==> src/rtl/sys_defs.sv <==
// Shared store-queue types: entry payload, data width and queue depth.
// Pure declarations; no latency and no flow control.
package sys_defs;
  localparam int XLEN = 32;
  localparam int LSQ  = 8;

  typedef struct packed {
    logic [XLEN-1:0] addr;
    logic [XLEN-1:0] data;
    logic [3:0]      usebytes;
  } SQ_ENTRY_PACKET;
endpackage

==> src/rtl/sq_fwd_search.sv <==
// Youngest-match search over [head, ld_age) for store-to-load forwarding; combinational, 0 cycles.
// No backpressure: a stall result tells the load to retry until the store is complete.
module sq_fwd_search
  import sys_defs::*;
#(
  parameter int SQ_IDX_W = 3
) (
  input  SQ_ENTRY_PACKET [2**SQ_IDX_W-1:0] ent,
  input  logic [2**SQ_IDX_W-1:0]           rdy,
  input  logic [SQ_IDX_W:0]                head,
  input  logic                             ld_valid,
  input  logic [XLEN-1:0]                  ld_addr,
  input  logic [SQ_IDX_W:0]                ld_age,
  output logic                             fwd_hit,
  output logic                             fwd_stall,
  output logic [XLEN-1:0]                  fwd_data
);
  localparam int DEPTH = 2**SQ_IDX_W;

  logic [SQ_IDX_W:0]   span;
  logic [SQ_IDX_W-1:0] m_idx;
  logic                found;

  assign span = ld_age - head;

  // Walk oldest to youngest so the last match seen is the youngest one.
  always_comb begin
    logic [SQ_IDX_W:0]   off;
    logic [SQ_IDX_W-1:0] idx;
    found = 1'b0;
    m_idx = '0;
    for (int i = 0; i < DEPTH; i++) begin
      off = i[SQ_IDX_W:0];
      idx = head[SQ_IDX_W-1:0] + i[SQ_IDX_W-1:0];
      if (ld_valid && (off < span) && (ent[idx].addr[XLEN-1:2] == ld_addr[XLEN-1:2])) begin
        found = 1'b1;
        m_idx = idx;
      end
    end
  end

  always_comb begin
    fwd_hit   = 1'b0;
    fwd_stall = 1'b0;
    fwd_data  = '0;
    if (found) begin
      if (rdy[m_idx] && (ent[m_idx].usebytes == 4'b1111)) begin
        fwd_hit  = 1'b1;
        fwd_data = ent[m_idx].data;
      end else begin
        fwd_stall = 1'b1;
      end
    end
  end
endmodule

==> src/rtl/store_queue.sv <==
// Circular store queue: in-order alloc, ALU fill, ROB commit, one-at-a-time D-cache drain; flags are 0-cycle from registered state.
// Drops dispatch when full, holds dc_* stable until dc_ack; SQ_FWD_EN adds load forwarding ports.
module store_queue
  import sys_defs::*;
#(
  parameter int SQ_IDX_W = $clog2(LSQ)
) (
  input  logic                clock,
  input  logic                reset,
  input  logic                dispatch_req,
  output logic [SQ_IDX_W-1:0] sq_tail,
  output logic                sq_full,
  output logic                sq_empty,
  input  logic                if_store,
  input  logic [SQ_IDX_W-1:0] sq_idx,
  input  SQ_ENTRY_PACKET      store_pckt,
  input  logic                retire_req,
  output logic                retire_ok,
  input  logic                flush,
  output logic                dc_req,
  output logic [XLEN-1:0]     dc_addr,
  output logic [XLEN-1:0]     dc_data,
  output logic [3:0]          dc_usebytes,
  input  logic                dc_ack
`ifdef SQ_FWD_EN
  ,
  input  logic                ld_valid,
  input  logic [XLEN-1:0]     ld_addr,
  input  logic [SQ_IDX_W:0]   ld_age,
  output logic                fwd_hit,
  output logic                fwd_stall,
  output logic [XLEN-1:0]     fwd_data
`endif
);
  localparam int DEPTH = 2**SQ_IDX_W;
  typedef logic [SQ_IDX_W:0] ptr_t;

  ptr_t head, cmt, tail, cmt_nxt, fill_span, fill_off, sq_span;
  SQ_ENTRY_PACKET [DEPTH-1:0] ent;
  logic [DEPTH-1:0] rdy, rdy_nxt, squash;
  logic do_retire, do_drain, do_alloc, do_fill;
  logic [SQ_IDX_W-1:0] head_idx;

  assign head_idx  = head[SQ_IDX_W-1:0];
  assign sq_tail   = tail[SQ_IDX_W-1:0];
  assign sq_full   = (tail - head) == ptr_t'(DEPTH);
  assign sq_empty  = (tail == head);
  assign retire_ok = (cmt != tail) && rdy[cmt[SQ_IDX_W-1:0]];
  assign do_retire = retire_req && retire_ok;
  assign cmt_nxt   = cmt + ptr_t'(do_retire);
  assign dc_req    = (head != cmt);
  assign do_drain  = dc_ack && dc_req;
  assign do_alloc  = dispatch_req && !sq_full && !flush;

  // A flush in the same cycle narrows the fill window to what survives it.
  assign fill_span = (flush ? cmt_nxt : tail) - cmt;
  assign fill_off  = {1'b0, sq_idx - cmt[SQ_IDX_W-1:0]};
  assign do_fill   = if_store && (fill_off < fill_span);
  assign sq_span   = tail - cmt_nxt;

  assign dc_addr     = dc_req ? ent[head_idx].addr     : '0;
  assign dc_data     = dc_req ? ent[head_idx].data     : '0;
  assign dc_usebytes = dc_req ? ent[head_idx].usebytes : '0;

  always_comb begin
    logic [SQ_IDX_W-1:0] off;
    squash = '0;
    for (int i = 0; i < DEPTH; i++) begin
      off       = i[SQ_IDX_W-1:0] - cmt_nxt[SQ_IDX_W-1:0];
      squash[i] = flush && ({1'b0, off} < sq_span);
    end
  end

  always_comb begin
    rdy_nxt = rdy;
    if (do_fill) rdy_nxt[sq_idx] = 1'b1;
    if (do_drain) rdy_nxt[head_idx] = 1'b0;
    rdy_nxt = rdy_nxt & ~squash;
    if (do_alloc) rdy_nxt[tail[SQ_IDX_W-1:0]] = 1'b0;
  end

  always_ff @(posedge clock or negedge reset) begin
    if (!reset) begin
      head <= '0;
      cmt  <= '0;
      tail <= '0;
      rdy  <= '0;
    end else begin
      head <= head + ptr_t'(do_drain);
      cmt  <= cmt_nxt;
      tail <= flush ? cmt_nxt : tail + ptr_t'(do_alloc);
      rdy  <= rdy_nxt;
    end
  end

  // Payload is only observed through ready/dc_req qualification, so it needs no reset.
  always_ff @(posedge clock) begin
    if (do_fill) ent[sq_idx] <= store_pckt;
  end

`ifdef SQ_FWD_EN
  sq_fwd_search #(.SQ_IDX_W(SQ_IDX_W)) u_fwd (
    .ent      (ent),
    .rdy      (rdy),
    .head     (head),
    .ld_valid (ld_valid),
    .ld_addr  (ld_addr),
    .ld_age   (ld_age),
    .fwd_hit  (fwd_hit),
    .fwd_stall(fwd_stall),
    .fwd_data (fwd_data)
  );
`endif
endmodule

==> config.mk <==
export PLATFORM = asap7
export DESIGN_NAME = store_queue
export DESIGN_NICKNAME = d
export VERILOG_FILES = /design/src/rtl/sys_defs.sv /design/src/rtl/sq_fwd_search.sv /design/src/rtl/store_queue.sv
export SDC_FILE = /design/constraint.sdc
export NUM_CORES = 1
export LEC_CHECK = 0
export ABC_AREA = 1
export BUFFER_PORTS_ARGS = -buffer_cell BUFx4_ASAP7_75t_R
export CAP_MARGIN = 20
export CORE_UTILIZATION = 60
export CORNER = TC
export CTS_BUF_LIST = BUFx8_ASAP7_75t_R
export DETAILED_ROUTE_END_ITERATION = 8
export GPL_TIMING_DRIVEN = 0
export PLACE_DENSITY = 0.9
export SLEW_MARGIN = 20
export SYNTH_ARGS = -nofsm -noshare
export SYNTH_HDL_FRONTEND = slang
export SYNTH_HIERARCHICAL = 1
export SYNTH_MINIMUM_KEEP_SIZE = 0
export SYNTH_SLANG_ARGS = --single-unit
==> constraint.sdc <==
# times in ps, capacitances in fF
create_clock -name clock -period 950 [get_ports clock]
set_input_delay 47.5 -clock clock [delete_from_list [all_inputs] [get_ports clock]]
set_output_delay 47.5 -clock clock [all_outputs]
set_load 1 [all_outputs]
== Word-level counts from Yosys, hierarchy flattened ==
Cells that the tools add are included.
Widths: inputs -> output; s select.

* Register bits: 564
* Input port bits: 78
* Word-level logic and storage cells: 110

* $add $sub $neg: 15
* Order comparisons: 16
* Equal/unequal tests: 4
* Multiplexer cells: 21
* Bitwise logic cells: 7
* Reductions and logical operators: 19

{| class="wikitable"
|+ Operators by type and width
! cell !! number
|-
| $bwmux 544 || 1
|-
| $bmux 68 s3 || 1
|-
| $demux 68 s3 || 1
|-
| $mux 68 || 2
|-
| $mux 32 || 2
|-
| $lt 3x4->1 || 9
|-
| $and 8x8->8 || 3
|-
| $mux 8 || 3
|-
| $not 8->8 || 3
|-
| $logic_and 1x1->1 || 17
|-
| $lt 3x4->1 const B || 4
|-
| $add 4x1->4 || 3
|-
| $mux 4 || 3
|-
| $sub 3x3->3 const A || 4
|-
| $sub 4x4->4 || 3
|-
| $demux 1 s3 || 3
|-
| $ge 3x1->1 const B || 3
|-
| $ne 4x4->1 || 2
|-
| $or 8x8->8 || 1
|-
| $sub 1x3->3 const A || 2
|-
| $sub 2x3->3 const A || 2
|-
| $eq 4x4->1 || 1
|-
| $eq 4x4->1 const B || 1
|-
| $mux 1 || 4
|-
| 3 further kinds || 4
|}

== Longest topological paths before layout ==
Gate-level depths: netlist of the first run.

* Word-level depth: 15
* Depth in mapped cells: 27
* Mapped depth without buffers: 24

== Worst setup path before layout of the first run ==
No wires, ideal clock.

* Path type: reg-to-reg
* Start point: reg cmt[2]
* End point: reg ent[162] (netlist name)
* Arrival: 676.0 ps
* Required time: 928.7 ps
* Path slack: 252.7 ps
* Stages on the path, launching flop included: 27
* Period minus slack after synthesis: 697.3 ps
* Cell sequence: DFFASRHQNx1 -> BUFx2 -> XNOR2x2 -> NAND2x1 -> NOR2x1 -> AOI21x1 -> NAND3x2 -> NAND2x1 -> NAND2x1 -> INVx1 -> NAND2x1 -> OA21x2 -> FAx1 -> INVx1 -> FAx1 -> INVx1 -> AND2x2 -> INVx1 -> OA21x2 -> INVx1 -> AOI21x1 -> OAI21x1 -> BUFx6f -> NOR2x2 -> BUFx4f -> BUFx6f -> OAI21x1

* Cells in the longest elaborated chain, start to end: 9
* Elaborated cells on any way between the ends: 11
* Those cells by class: add/sub (3); order compare (1); eq/ne (1); mux (3); reduce/logical (3)

{| class="wikitable"
|+ RTL lines
! element !! line !! source
|-
| start, declared || store_queue.sv:38 || <nowiki>ptr_t head, cmt, tail, cmt_nxt, fill_span, fill_off, sq_span;</nowiki>
|-
| start signal, assigned || store_queue.sv:90 || <nowiki>cmt <= cmt_nxt;</nowiki>
|-
| $bmux 1 s3 || store_queue.sv:48 || <nowiki>assign retire_ok = (cmt != tail) && rdy[cmt[SQ_IDX_W-1:0]];</nowiki>
|-
| $mux 1 (implied by the code) || store_queue.sv:48 ||
|-
| $logic_and 1x1->1 (*) || store_queue.sv:48 ||
|-
| named net retire_ok || store_queue.sv:18 || <nowiki>output logic retire_ok,</nowiki>
|-
| $logic_and 1x1->1 (*) || store_queue.sv:49 || <nowiki>assign do_retire = retire_req && retire_ok;</nowiki>
|-
| $add 4x1->4 (*) || store_queue.sv:50 || <nowiki>assign cmt_nxt = cmt + ptr_t'(do_retire);</nowiki>
|-
| named net cmt_nxt[1] || store_queue.sv:38 ||
|-
| $mux 4 (*) || store_queue.sv:56 || <nowiki>assign fill_span = (flush ? cmt_nxt : tail) - cmt;</nowiki>
|-
| $sub 4x4->4 (*) || store_queue.sv:56 ||
|-
| $lt 3x4->1 (*) || store_queue.sv:58 || <nowiki>assign do_fill = if_store && (fill_off < fill_span);</nowiki>
|-
| $logic_and 1x1->1 (*) || store_queue.sv:58 ||
|-
| end signal, assigned by index || store_queue.sv:98 || <nowiki>if (do_fill) ent[sq_idx] <= store_pckt;</nowiki>
|-
| end, declared || store_queue.sv:39 || <nowiki>SQ_ENTRY_PACKET [DEPTH-1:0] ent;</nowiki>
|}

The timed path passes the listed nets; every way through them passes the cells marked *. The select of a mux whose other input is x is not followed.
A chain may end at the register's enable or synchronous reset.

== Worst setup path in the final report of the first run ==
* Start point: reg cmt[0]
* End point: reg ent[370] (netlist name)

* Cells in the longest elaborated chain, start to end: 9
* Elaborated cells on any way between the ends: 11
* Those cells by class: add/sub (3); order compare (1); eq/ne (1); mux (3); reduce/logical (3)

{| class="wikitable"
|+ RTL lines
! element !! line
|-
| $bmux 1 s3 || store_queue.sv:48
|-
| $mux 1 (implied by the code) || store_queue.sv:48
|-
| $logic_and 1x1->1 || store_queue.sv:48
|-
| $logic_and 1x1->1 || store_queue.sv:49
|-
| $add 4x1->4 (*) || store_queue.sv:50
|-
| named net cmt_nxt[1] || store_queue.sv:38
|-
| $mux 4 (*) || store_queue.sv:56
|-
| $sub 4x4->4 (*) || store_queue.sv:56
|-
| $lt 3x4->1 (*) || store_queue.sv:58
|-
| $logic_and 1x1->1 (*) || store_queue.sv:58
|}

Marked as above.

==> impl_metrics.py, run 1 <==
metrics = {
    "clocking": {
        "cts_tree": "done",
        "cts_buffer_depth": 3,
        "numCtsBuffers": 67,
        "clockRootBuffer": "BUFx8",
        "cts_setup_buffers": 0,
        "ctsHoldBuffers": 71,
        "clock_latency_ps": 92,
        "cts.clk_slew.worst_paths_ps": 16,
        "cts_num_sinks": 564,
        "h-tree-depth": 3,
        "cts_resized": 0,
    },
    "place": {
        "place_ws_ps": 162.1,
        "post-place-cells": 3473,
        "hpwl_um": 6812,
        "gp_congestion": 0.6083,
        "portBuffers": 83,
    },
    "timing": {
        "drv_slew": 0,
        "holdWs_ps": 2.802,
        "fmax_mhz": 1257,
        "period_share": 0.8371,
        "tightest_slew_ps": 126.6,
        "finalSetupViolations": 0,
        "clock-skew-final_ps": 6.805,
        "rsz0062_at_grt": "false",
        "slew_headroom": 0.6042,
        "fin_ws_ps": 154.7,
        "period_minus_slack_ps": 795.3,
        "hold_violations": 0,
        "final.setup.tns_ps": 0,
    },
    "global_routing": {
        "grt_pass1_vias": 26370,
        "grt_usage": 0.1416,
        "grt_max_degree": 21,
        "grt_pass1_wl_um": 14210,
        "grt_overflow": 0,
    },
    "floorplan": {
        "initial_core_util": 0.6045,
        "fp.dieW_um": 28.07,
        "fp.coreArea_um2": 674.6,
        "die_y_um": 28.07,
        "dieArea_um2": 787.9,
        "ios": 153,
        "rows": 96,
    },
    "power_and_ir_drop": {
        "vdd_drop_max_mv": 3.220,
        "finalPower_mw": 4.075,
        "cellPowerDensity_nw_per_um2": 9143,
        "p_leak_nw": 382.1,
    },
    "worst_setup_path": {
        "timing.rr.end": "ent[370]$_DFFE_PP_",
        "r2r_start": "cmt[0]$_DFF_PN0_",
        "start_kind": "flip-flop",
        "ff2ff_setup_slack_ps": 155,
        "cp_data_required_time_ps": 1031,
        "path_max_fanout": 10,
        "critPathArrivalTime_ps": 876,
        "crit_path_end": "ent[370]$_DFFE_PP_",
        "crit_path_start": "cmt[0]$_DFF_PN0_",
        "path_class": "reg -> reg",
        "endpoint_kind": "flip-flop",
        "reg2reg_depth": 26,
    },
    "routing": {
        "drcViolationCount": 0,
        "dr.pass1.iters": 4,
        "wl_um": 9406,
        "vias": 28620,
        "ant_nets": 0,
        "viasPerCell": 7.820,
        "drt_iter0_drc": 522,
        "wl_per_cell_um": 2.570,
    },
    "logic_synthesis": {
        "netlist_area_um2": 407.8,
        "synth_compound_area_frac": 0.2905,
        "yosysTopAreaCell": "DFFHQNx1",
        "synth_top_area_share": 0.3890,
        "syn_inst": 3130,
        "yosysWarningCount": 32,
        "ys_seq_elements": 564,
        "syn_area_per_cell_um2": 0.1303,
        "synth_fa_ha_area_frac": 0.001502,
        "ys_types": 32,
        "yosys.area_share.xor_xnor": 0.009832,
        "synth_comb_area_leader": "compound AO/OA/AOI/OAI gates",
        "yosys-top-cells-area": "DFFHQNx1 39%, NAND2x1 17%, OAI21x1 16%, OA211x2 5.8%, BUFx2 3.9%",
        "synth-simple-area-share": 0.2041,
        "ys_seq_area_frac": 0.4076,
    },
    "final_layout": {
        "areaGrowthSynthToFinish_pct": 9.281,
        "drive_gt1_frac": 0.2521,
        "fin_cells": 3660,
        "nNetsFinal": 3453,
        "antennaDiodeCount": 0,
    },
    "run_status": {
        "status": "finished clean",
    },
    "min_path": {
        "hold_class": "in -> async",
    },
    "flow_run": {
        "max_cap_viol_count": 0,
    },
}
## Yosys cell counts
library cell    n
NAND2x1       781
OAI21x1       576
DFFHQNx1      544
INVx1         263
BUFx2         218
OA211x2       204
AOI21x1        96
AO21x1         78
OA21x2         76
OR3x1          74
BUFx3          48
NOR2x1         47
DFFASRHQNx1    20
BUFx6f         15
XOR2x2         15
BUFx4f         11
XNOR2x2        10
AND2x2          9
AND3x1          9
AOI22x1         6
NAND3x1         6
NOR2x2          6
FAx1            3
INVx2           3
NOR3x1          3
AO22x1          2
AO32x1          2
AO221x1         1
AOI211x1        1
NAND2x2         1
NAND3x2         1
TIEHIx1         1
## worst min-delay path by stage
stage	from	end	slack (ps)	depth (start not counted)
after global placement	ent[92]$_DFFE_PP_	ent[92]$_DFFE_PP_	51	1
after floorplan	reset	cmt[0]$_DFF_PN0_	26	0
after global routing	reset	cmt[0]$_DFF_PN0_	0.4	3
after CTS	reset	cmt[0]$_DFF_PN0_	0.7	3
after detailed placement	ent[209]$_DFFE_PP_	ent[209]$_DFFE_PP_	52	1
final	reset	cmt[0]$_DFF_PN0_	3	3
## layout by cell type (no fill, tap or decap), types with 47 or more instances in the layout
master	netlist	routed
NAND2x1	781	781
OAI21x1	576	576
DFFHQNx1	544	544
BUFx2	218	289
INVx1	263	288
OA211x2	204	204
AOI21x1	96	96
BUFx4	0	83
BUFx8	0	81
AO21x1	78	78
OA21x2	76	76
OR3x1	74	74
BUFx3	48	48
NOR2x1	47	47
## final cells by class
cell class	count	area, um2
fillers	3381	229.0
inverters	266	11.68
clock inverters	35	2.172
plain buffers	292	23.56
repair buffers	154	13.65
multi-input cells	2007	206.3
tie cells	20	0.8748
clock buffers	81	14.17
well taps	241	7.028
flip-flops and latches	564	166.2
## state kept, by name, indices dropped and copies added (netlist names)
register	cells
ent	544
rdy	8
cmt	4
head	4
tail	4
## worst max-delay path, stage by stage (launching register included)
cell	delay (ps)
DFFASRHQNx1	56
BUFx2	32
BUFx3	36
NAND2x1	23
AOI21x1	15
OAI21x1	16
AOI21x1	22
NAND3x2	39
NAND2x1	33
NAND2x1	28
INVx1	16
NAND2x1	19
OA21x2	30
FAx1	20
INVx1	21
FAx1	61
INVx1	19
AND2x2	24
INVx1	7
OA21x2	24
INVx1	11
AOI21x1	15
OAI21x1	23
NOR2x1	63
BUFx3	52
BUFx3	42
OAI21x1	15
## metrics by stage
stage	utilization	instance area (um2)
3_5_place_dp	0.6287	424.1
2_1_floorplan	-	408.6
5_1_grt	0.6606	445.7
3_3_place_gp	0.6287	424.1
6_report	0.6606	445.7
4_1_cts	0.6606	445.7
## report_power, final
part | internal [mW] | switching (mW) | leakage, nW
logic | 0.916 | 0.932 | 233
clock network | 0.297 | 0.258 | 21.0
registers | 1.37 | 0.300 | 128
## kinds of logic after synthesis
group,after synthesis
adder cells (fa/ha/maj),3
flip-flops,564
AO/OA/AOI/OAI,1042
other,1
AND/OR/NAND/NOR,937
XOR/XNOR,25
buffers and inverters,558
## per-layer routing
metal	global-route usage	wire length (um)	up-vias
M3	0.3008	4730	1931
M2	0.3139	3132	15730
M6	0	1	0
M7	0	0	-
M4	0.03784	1210	265
M5	0.03564	331	6
M1	-	-	10690
Power figures use the tool's default switching activity.
==> inputs of run 2 (changes only) <==
--- a/config.mk
+++ b/config.mk
@@ -8,7 +8,7 @@
 export ABC_AREA = 1
 export BUFFER_PORTS_ARGS = -buffer_cell BUFx4_ASAP7_75t_R
 export CAP_MARGIN = 20
-export CORE_UTILIZATION = 60
+export CORE_UTILIZATION = 57
 export CORNER = TC
 export CTS_BUF_LIST = BUFx8_ASAP7_75t_R
 export DETAILED_ROUTE_END_ITERATION = 8
==> constraint.sdc (replaced) <==
# times in ps, capacitances in fF
create_clock -name clock -period 697 [get_ports clock]
set_input_delay 34.85 -clock clock [delete_from_list [all_inputs] [get_ports clock]]
set_output_delay 34.85 -clock clock [all_outputs]
set_load 1 [all_outputs]
==> run 2 against run 1 <==
Against the previous run: clock-buffer cell count up 8; die area grew 4.9%; clock power rose by 44%; sequential share of layout area down 1.6 points; clock skew up 0.14 ps; routed wire length is 6.3% higher; register-to-register slack lost 140 ps; flip-flop and latch count unchanged; core utilization fell by 0.15 points; total power is 40% higher; non-clock buffer count grew 165; largest cell class unchanged; highest routed layer is now M7.
==> impl_metrics.py, run 2 (synthesis gave the netlist of run 1 again) <==
metrics = {
    "final_layout": {
        "final_common_cell": "NAND2x1",
        "areaGrowthSynthToFinish_pct": 14.07,
        "nFillCells": 3310,
        "antennaDiodeCount": 0,
        "drive_gt1_frac": 0.2932,
        "biggestRegsByFlops": "ent: 544 flops, rdy: 8 flops",
        "nNetsFinal": 3623,
        "post-route-util": 0.6591,
        "largest_register_ffs": 544,
        "register_area_um2": 166.2,
        "mostFrequentLayoutCells": "773 x NAND2x1, 576 x OAI21x1, 544 x DFFHQNx1",
        "multi_input_area_um2": 207.3,
        "top_register": "ent",
    },
    "floorplan": {
        "dieArea_um2": 826.4,
        "rows": 98,
        "fp.coreArea_um2": 705.8,
        "die_y_um": 28.75,
        "initial_core_util": 0.5777,
        "fp.dieW_um": 28.75,
        "ios": 153,
    },
    "min_path": {
        "hold_class": "in -> reg",
    },
    "timing": {
        "holdWs_ps": 3.026,
        "fmax_mhz": 1460,
        "slew_headroom": 0.6411,
        "finalSetupViolations": 0,
        "final.setup.tns_ps": 0,
        "tightest_slew_ps": 114.8,
        "hold_violations": 0,
        "period_minus_slack_ps": 685.0,
        "clock-skew-final_ps": 6.944,
        "drv_slew": 0,
        "period_share": 0.9828,
        "rsz0062_at_grt": "true",
    },
    "global_routing": {
        "grt_overflow": 0,
        "grt_usage": 0.1425,
        "grt_max_degree": 21,
        "grt_pass1_wl_um": 14860,
        "use_m3": 0.2997,
        "use_m2": 0.3176,
        "busiest_layer": "M2",
        "m4_usage": 0.03530,
        "grt_pass1_vias": 27100,
    },
    "routing": {
        "ant_nets": 0,
        "wl_um": 10000,
        "dr.pass1.iters": 4,
        "vias": 29810,
        "viasPerCell": 7.768,
        "drt_iter0_drc": 500,
        "drcViolationCount": 0,
        "wl_per_cell_um": 2.606,
    },
    "clocking": {
        "cts_tree": "done",
        "h-tree-depth": 3,
        "cts_num_sinks": 564,
        "cts.clk_slew.worst_paths_ps": 15,
        "cts_buffer_depth": 3,
        "clock_latency_ps": 92,
        "numCtsBuffers": 69,
        "clockRootBuffer": "BUFx8",
    },
    "worst_setup_path": {
        "slowest_delay_ps": 63,
        "ff2ff_setup_slack_ps": 12,
        "path_max_fanout": 10,
        "slowest_stage": "DFFASRHQNx1",
        "path_class": "reg -> reg",
        "critPathArrivalTime_ps": 770,
        "cp_common_cell": "OAI21x1",
        "cp_data_required_time_ps": 782,
        "start_kind": "flip-flop",
        "endpoint_kind": "flip-flop",
    },
    "power_and_ir_drop": {
        "cellPowerDensity_nw_per_um2": 12270,
        "p_leak_nw": 413.1,
        "vdd_drop_max_mv": 5.568,
        "finalPower_mw": 5.708,
    },
    "flow_run": {
        "max_cap_viol_count": 0,
    },
    "place": {
        "gp_congestion": 0.6138,
        "portBuffers": 83,
        "hpwl_um": 6909,
    },
    "run_status": {
        "status": "finished clean",
    },
}
-- run 2: cell count changes in the layout (fill, tap and decap cells not counted), moves of 5 or more --
cell	delta
BUFx12f	+11
INVx1	-8
NAND2x1	-8
BUFx2	+87
BUFx6f	+28
NAND2x2	+8
NOR2x2	+5
BUFx8	+8
BUFx3	+29
BUFx4f	+10
-- run 2: worst max-delay path: cells and delay by family (launching register included) --
family                   cells  cell delay (ps)
AO/OA/AOI/OAI                8              136
adder cells (fa/ha/maj)      2               80
buffers and inverters       11              232
flip-flops                   1               63
AND/OR/NAND/NOR              7              145
-- run 2: per-stage QoR --
stage,instances,worst slack (ps),area [um2]
global placement,3478,-75.85,424.3
floorplan,3149,7.818,408.7
finish,3838,12.02,465.2
CTS,3794,0.5694,458.0
detailed placement,3478,-81.51,424.3
global route,3838,-11.22,465.2
-- run 2: worst paths after layout --
check	cells past startpoint	startpoint	to
hold reg to reg	1	ent[497]$_DFFE_PP_	ent[497]$_DFFE_PP_
min in group asynchronous	4	reset	cmt[2]$_DFF_PN0_
max in group asynchronous	4	reset	rdy[5]$_DFF_PN0_
hold / removal	4	store_pckt[63]	ent[63]$_DFFE_PP_
setup reg to reg	28	cmt[1]$_DFF_PN0_	ent[21]$_DFFE_PP_
setup / recovery	28	cmt[1]$_DFF_PN0_	ent[21]$_DFFE_PP_
-- run 2: power breakdown --
group          internal, mW  switching, mW  total (mW)
logic                  1.32           1.31        2.63
clock network         0.443          0.358       0.801
registers              1.87          0.412        2.28
total                  3.63           2.08        5.71
-- run 2: layout make-up --
class / instances / share of cell area
Tap cell: 246 / 0.01542
Buffer: 292 / 0.05820
Tie cell: 20 / 0.001881
Clock buffer: 89 / 0.03347
Timing Repair Buffer: 319 / 0.05836
Inverter: 266 / 0.02526
Multi-Input combinational cell: 2010 / 0.4457
Clock inverter: 32 / 0.004419
Sequential cell: 564 / 0.3573
-- run 2: repair_timing --
item / CTS / global route
setup endpoints to repair: 545 / 485
setup buffers: 16 / 41
hold endpoints to repair: 568 / 1
resized for setup: 42 / 72
gates cloned: 5 / 2
pin swaps: 14 / 13
hold buffers: 174 / 1
-- run 2: per-layer routing --
metal	wire length (um)	up-vias
M1	-	11030
M2	3231	16210
M3	5067	2226
M4	1292	331
M5	385	10
M6	0	6
M7	25	-
==> inputs of run 3 (changes only) <==
--- a/config.mk
+++ b/config.mk
@@ -8,7 +8,7 @@
 export ABC_AREA = 1
 export BUFFER_PORTS_ARGS = -buffer_cell BUFx4_ASAP7_75t_R
 export CAP_MARGIN = 20
-export CORE_UTILIZATION = 57
+export CORE_UTILIZATION = 60
 export CORNER = TC
 export CTS_BUF_LIST = BUFx8_ASAP7_75t_R
 export DETAILED_ROUTE_END_ITERATION = 8
==> constraint.sdc (replaced) <==
# times in ps, capacitances in fF
create_clock -name clock -period 865 [get_ports clock]
set_input_delay 43.25 -clock clock [delete_from_list [all_inputs] [get_ports clock]]
set_output_delay 43.25 -clock clock [all_outputs]
set_load 1 [all_outputs]
==> run 3 against run 2 <==
Against the previous run: first-iteration DRC count is 0.60% lower; worst hold slack better by 4.8 ps; flip-flop and latch count stayed put; register-to-register slack better by 58 ps; routed wire length is 6.1% lower; sequential share of layout area is 1.6 points higher; clock skew is 0.23 ps higher; sequential power is 20% lower; via count is 4.0% lower; core utilization is 0.17 points higher; critical path type unchanged; largest cell class unchanged; largest power group unchanged.
==> impl_metrics.py, run 3 (synthesis gave the netlist of run 1 again) <==
metrics = {
    "final_layout": {
        "mostFrequentLayoutCells": "781 x NAND2x1, 576 x OAI21x1, 544 x DFFHQNx1",
        "drive_gt1_frac": 0.2526,
        "antennaDiodeCount": 0,
        "largest_register_ffs": 544,
        "areaGrowthSynthToFinish_pct": 9.317,
        "nFillCells": 3382,
        "nNetsFinal": 3455,
        "final_common_cell": "NAND2x1",
        "top_register": "ent",
        "biggestRegsByFlops": "ent: 544 flops, rdy: 8 flops",
        "post-route-util": 0.6608,
    },
    "worst_setup_path": {
        "slowest_delay_ps": 64,
        "crit_path_start": "cmt[0]$_DFF_PN0_",
        "reg2reg_depth": 26,
        "path_max_fanout": 10,
        "path_class": "reg -> reg",
        "critPathArrivalTime_ps": 877,
        "cp.depth": 26,
        "start_kind": "flip-flop",
        "endpoint_kind": "flip-flop",
        "crit_family": "buffers and inverters",
        "worst-path-buf-inv": 9,
        "cp_common_cell": "INVx1",
        "r2r_start": "cmt[0]$_DFF_PN0_",
        "slowest_stage": "NOR2x1",
        "cp_data_required_time_ps": 946,
    },
    "timing": {
        "rsz0062_at_grt": "false",
        "final.setup.tns_ps": 0,
        "fin_ws_ps": 69.55,
        "tightest_slew_ps": 125.1,
        "hold_violations": 0,
        "drv_slew": 0,
        "clock-skew-final_ps": 7.170,
        "slew_headroom": 0.6090,
        "period_share": 0.9196,
        "holdWs_ps": 7.842,
        "period_minus_slack_ps": 795.4,
        "finalSetupViolations": 0,
        "fmax_mhz": 1257,
    },
    "clocking": {
        "cts_buffer_depth": 3,
        "h-tree-depth": 3,
        "cts.clk_slew.worst_paths_ps": 17,
        "clock_latency_ps": 92,
        "numCtsBuffers": 67,
        "cts_num_sinks": 564,
        "cts_resized": 0,
        "cts_tree": "done",
        "clockRootBuffer": "BUFx8",
    },
    "place": {
        "gp_congestion": 0.6083,
        "place_ws_ps": 77.07,
        "portBuffers": 83,
        "hpwl_um": 6812,
    },
    "global_routing": {
        "grt_pass1_wl_um": 14210,
        "grt_max_degree": 21,
        "grt_overflow": 0,
        "grt_pass1_vias": 26370,
        "grt_usage": 0.1416,
    },
    "routing": {
        "drt_iter0_drc": 497,
        "viasPerCell": 7.816,
        "wl_um": 9394,
        "vias": 28620,
        "dr.pass1.iters": 4,
        "wl_per_cell_um": 2.565,
        "ant_nets": 0,
        "drcViolationCount": 0,
    },
    "min_path": {
        "hold_depth": 4,
        "hold_class": "in -> reg",
        "min-delay-start": "store_pckt[25]",
    },
    "floorplan": {
        "dieArea_um2": 787.9,
        "fp.dieW_um": 28.07,
        "initial_core_util": 0.6045,
        "rows": 96,
        "fp.coreArea_um2": 674.6,
        "ios": 153,
        "die_y_um": 28.07,
    },
    "power_and_ir_drop": {
        "p_leak_nw": 382.3,
        "vdd_drop_max_mv": 3.535,
        "cellPowerDensity_nw_per_um2": 10040,
    },
    "flow_run": {
        "max_cap_viol_count": 0,
    },
    "run_status": {
        "status": "finished clean",
    },
}
[run 3: changes by cell type in the layout (fill, tap and decap cells not counted), moves of 8 or more]
cell | before | now
BUFx4f | 21 | 11
NAND2x1 | 773 | 781
BUFx3 | 77 | 48
INVx1 | 280 | 288
BUFx12f | 11 | 0
BUFx6f | 43 | 15
NAND2x2 | 9 | 1
BUFx2 | 376 | 291
BUFx8 | 89 | 81
[run 3: metal layers]
metal	vias to the layer above	wire (um)	GRT usage
M7	-	1	0
M6	2	1	0
M5	10	331	0.03564
M4	276	1188	0.03789
M3	1896	4732	0.3009
M2	15750	3138	0.3139
M1	10690	-	-
[run 3: stage by stage]
step / power, mW / cell area, um2 / std cells
2_1_floorplan: 3.362 / 408.6 / 3149
3_3_place_gp: 3.839 / 424.1 / 3473
3_5_place_dp: 3.870 / 424.1 / 3473
4_1_cts: 4.463 / 445.8 / 3662
5_1_grt: 4.607 / 445.8 / 3662
6_report: 4.475 / 445.8 / 3662
[run 3: power by group]
part           switching, mW  internal (mW)  leakage (nW)
combinational           1.02           1.01           233
sequential             0.330           1.50           128
clock                  0.284          0.326          21.0
[run 3: worst paths after layout]
path | endpoint | slack [ps]
setup / recovery | ent[370]$_DFFE_PP_ | 70
hold / removal | ent[229]$_DFFE_PP_ | 8
setup reg to reg | ent[370]$_DFFE_PP_ | 70
hold reg to reg | ent[90]$_DFFE_PP_ | 52
max in group asynchronous | head[0]$_DFF_PN0_ | 818
min in group asynchronous | cmt[0]$_DFF_PN0_ | 13
[run 3: worst register-to-register path: cells and delay by family (launching register included)]
family	cells	stage delay, ps
buf+inv	9	246
simple gates	7	234
compound gates	8	168
fa+ha+maj	2	81
flops	1	56
[run 3: repair_timing]
action,CTS,global route
hold endpoints to repair,566,0
setup buffers,0,0
hold buffers,73,0
[run 3: area by class of cell]
type / instances / area [um2] / share of cell area
tie cells: 20 / 0.8748 / 0.001962
clock buffers: 81 / 14.17 / 0.03179
multi-input cells: 2007 / 206.3 / 0.4628
flip-flops and latches: 564 / 166.2 / 0.3728
well taps: 241 / 7.028 / 0.01576
repair buffers: 156 / 13.79 / 0.03094
clock inverters: 35 / 2.172 / 0.004873
inverters: 266 / 11.68 / 0.02620
plain buffers: 292 / 23.56 / 0.05285
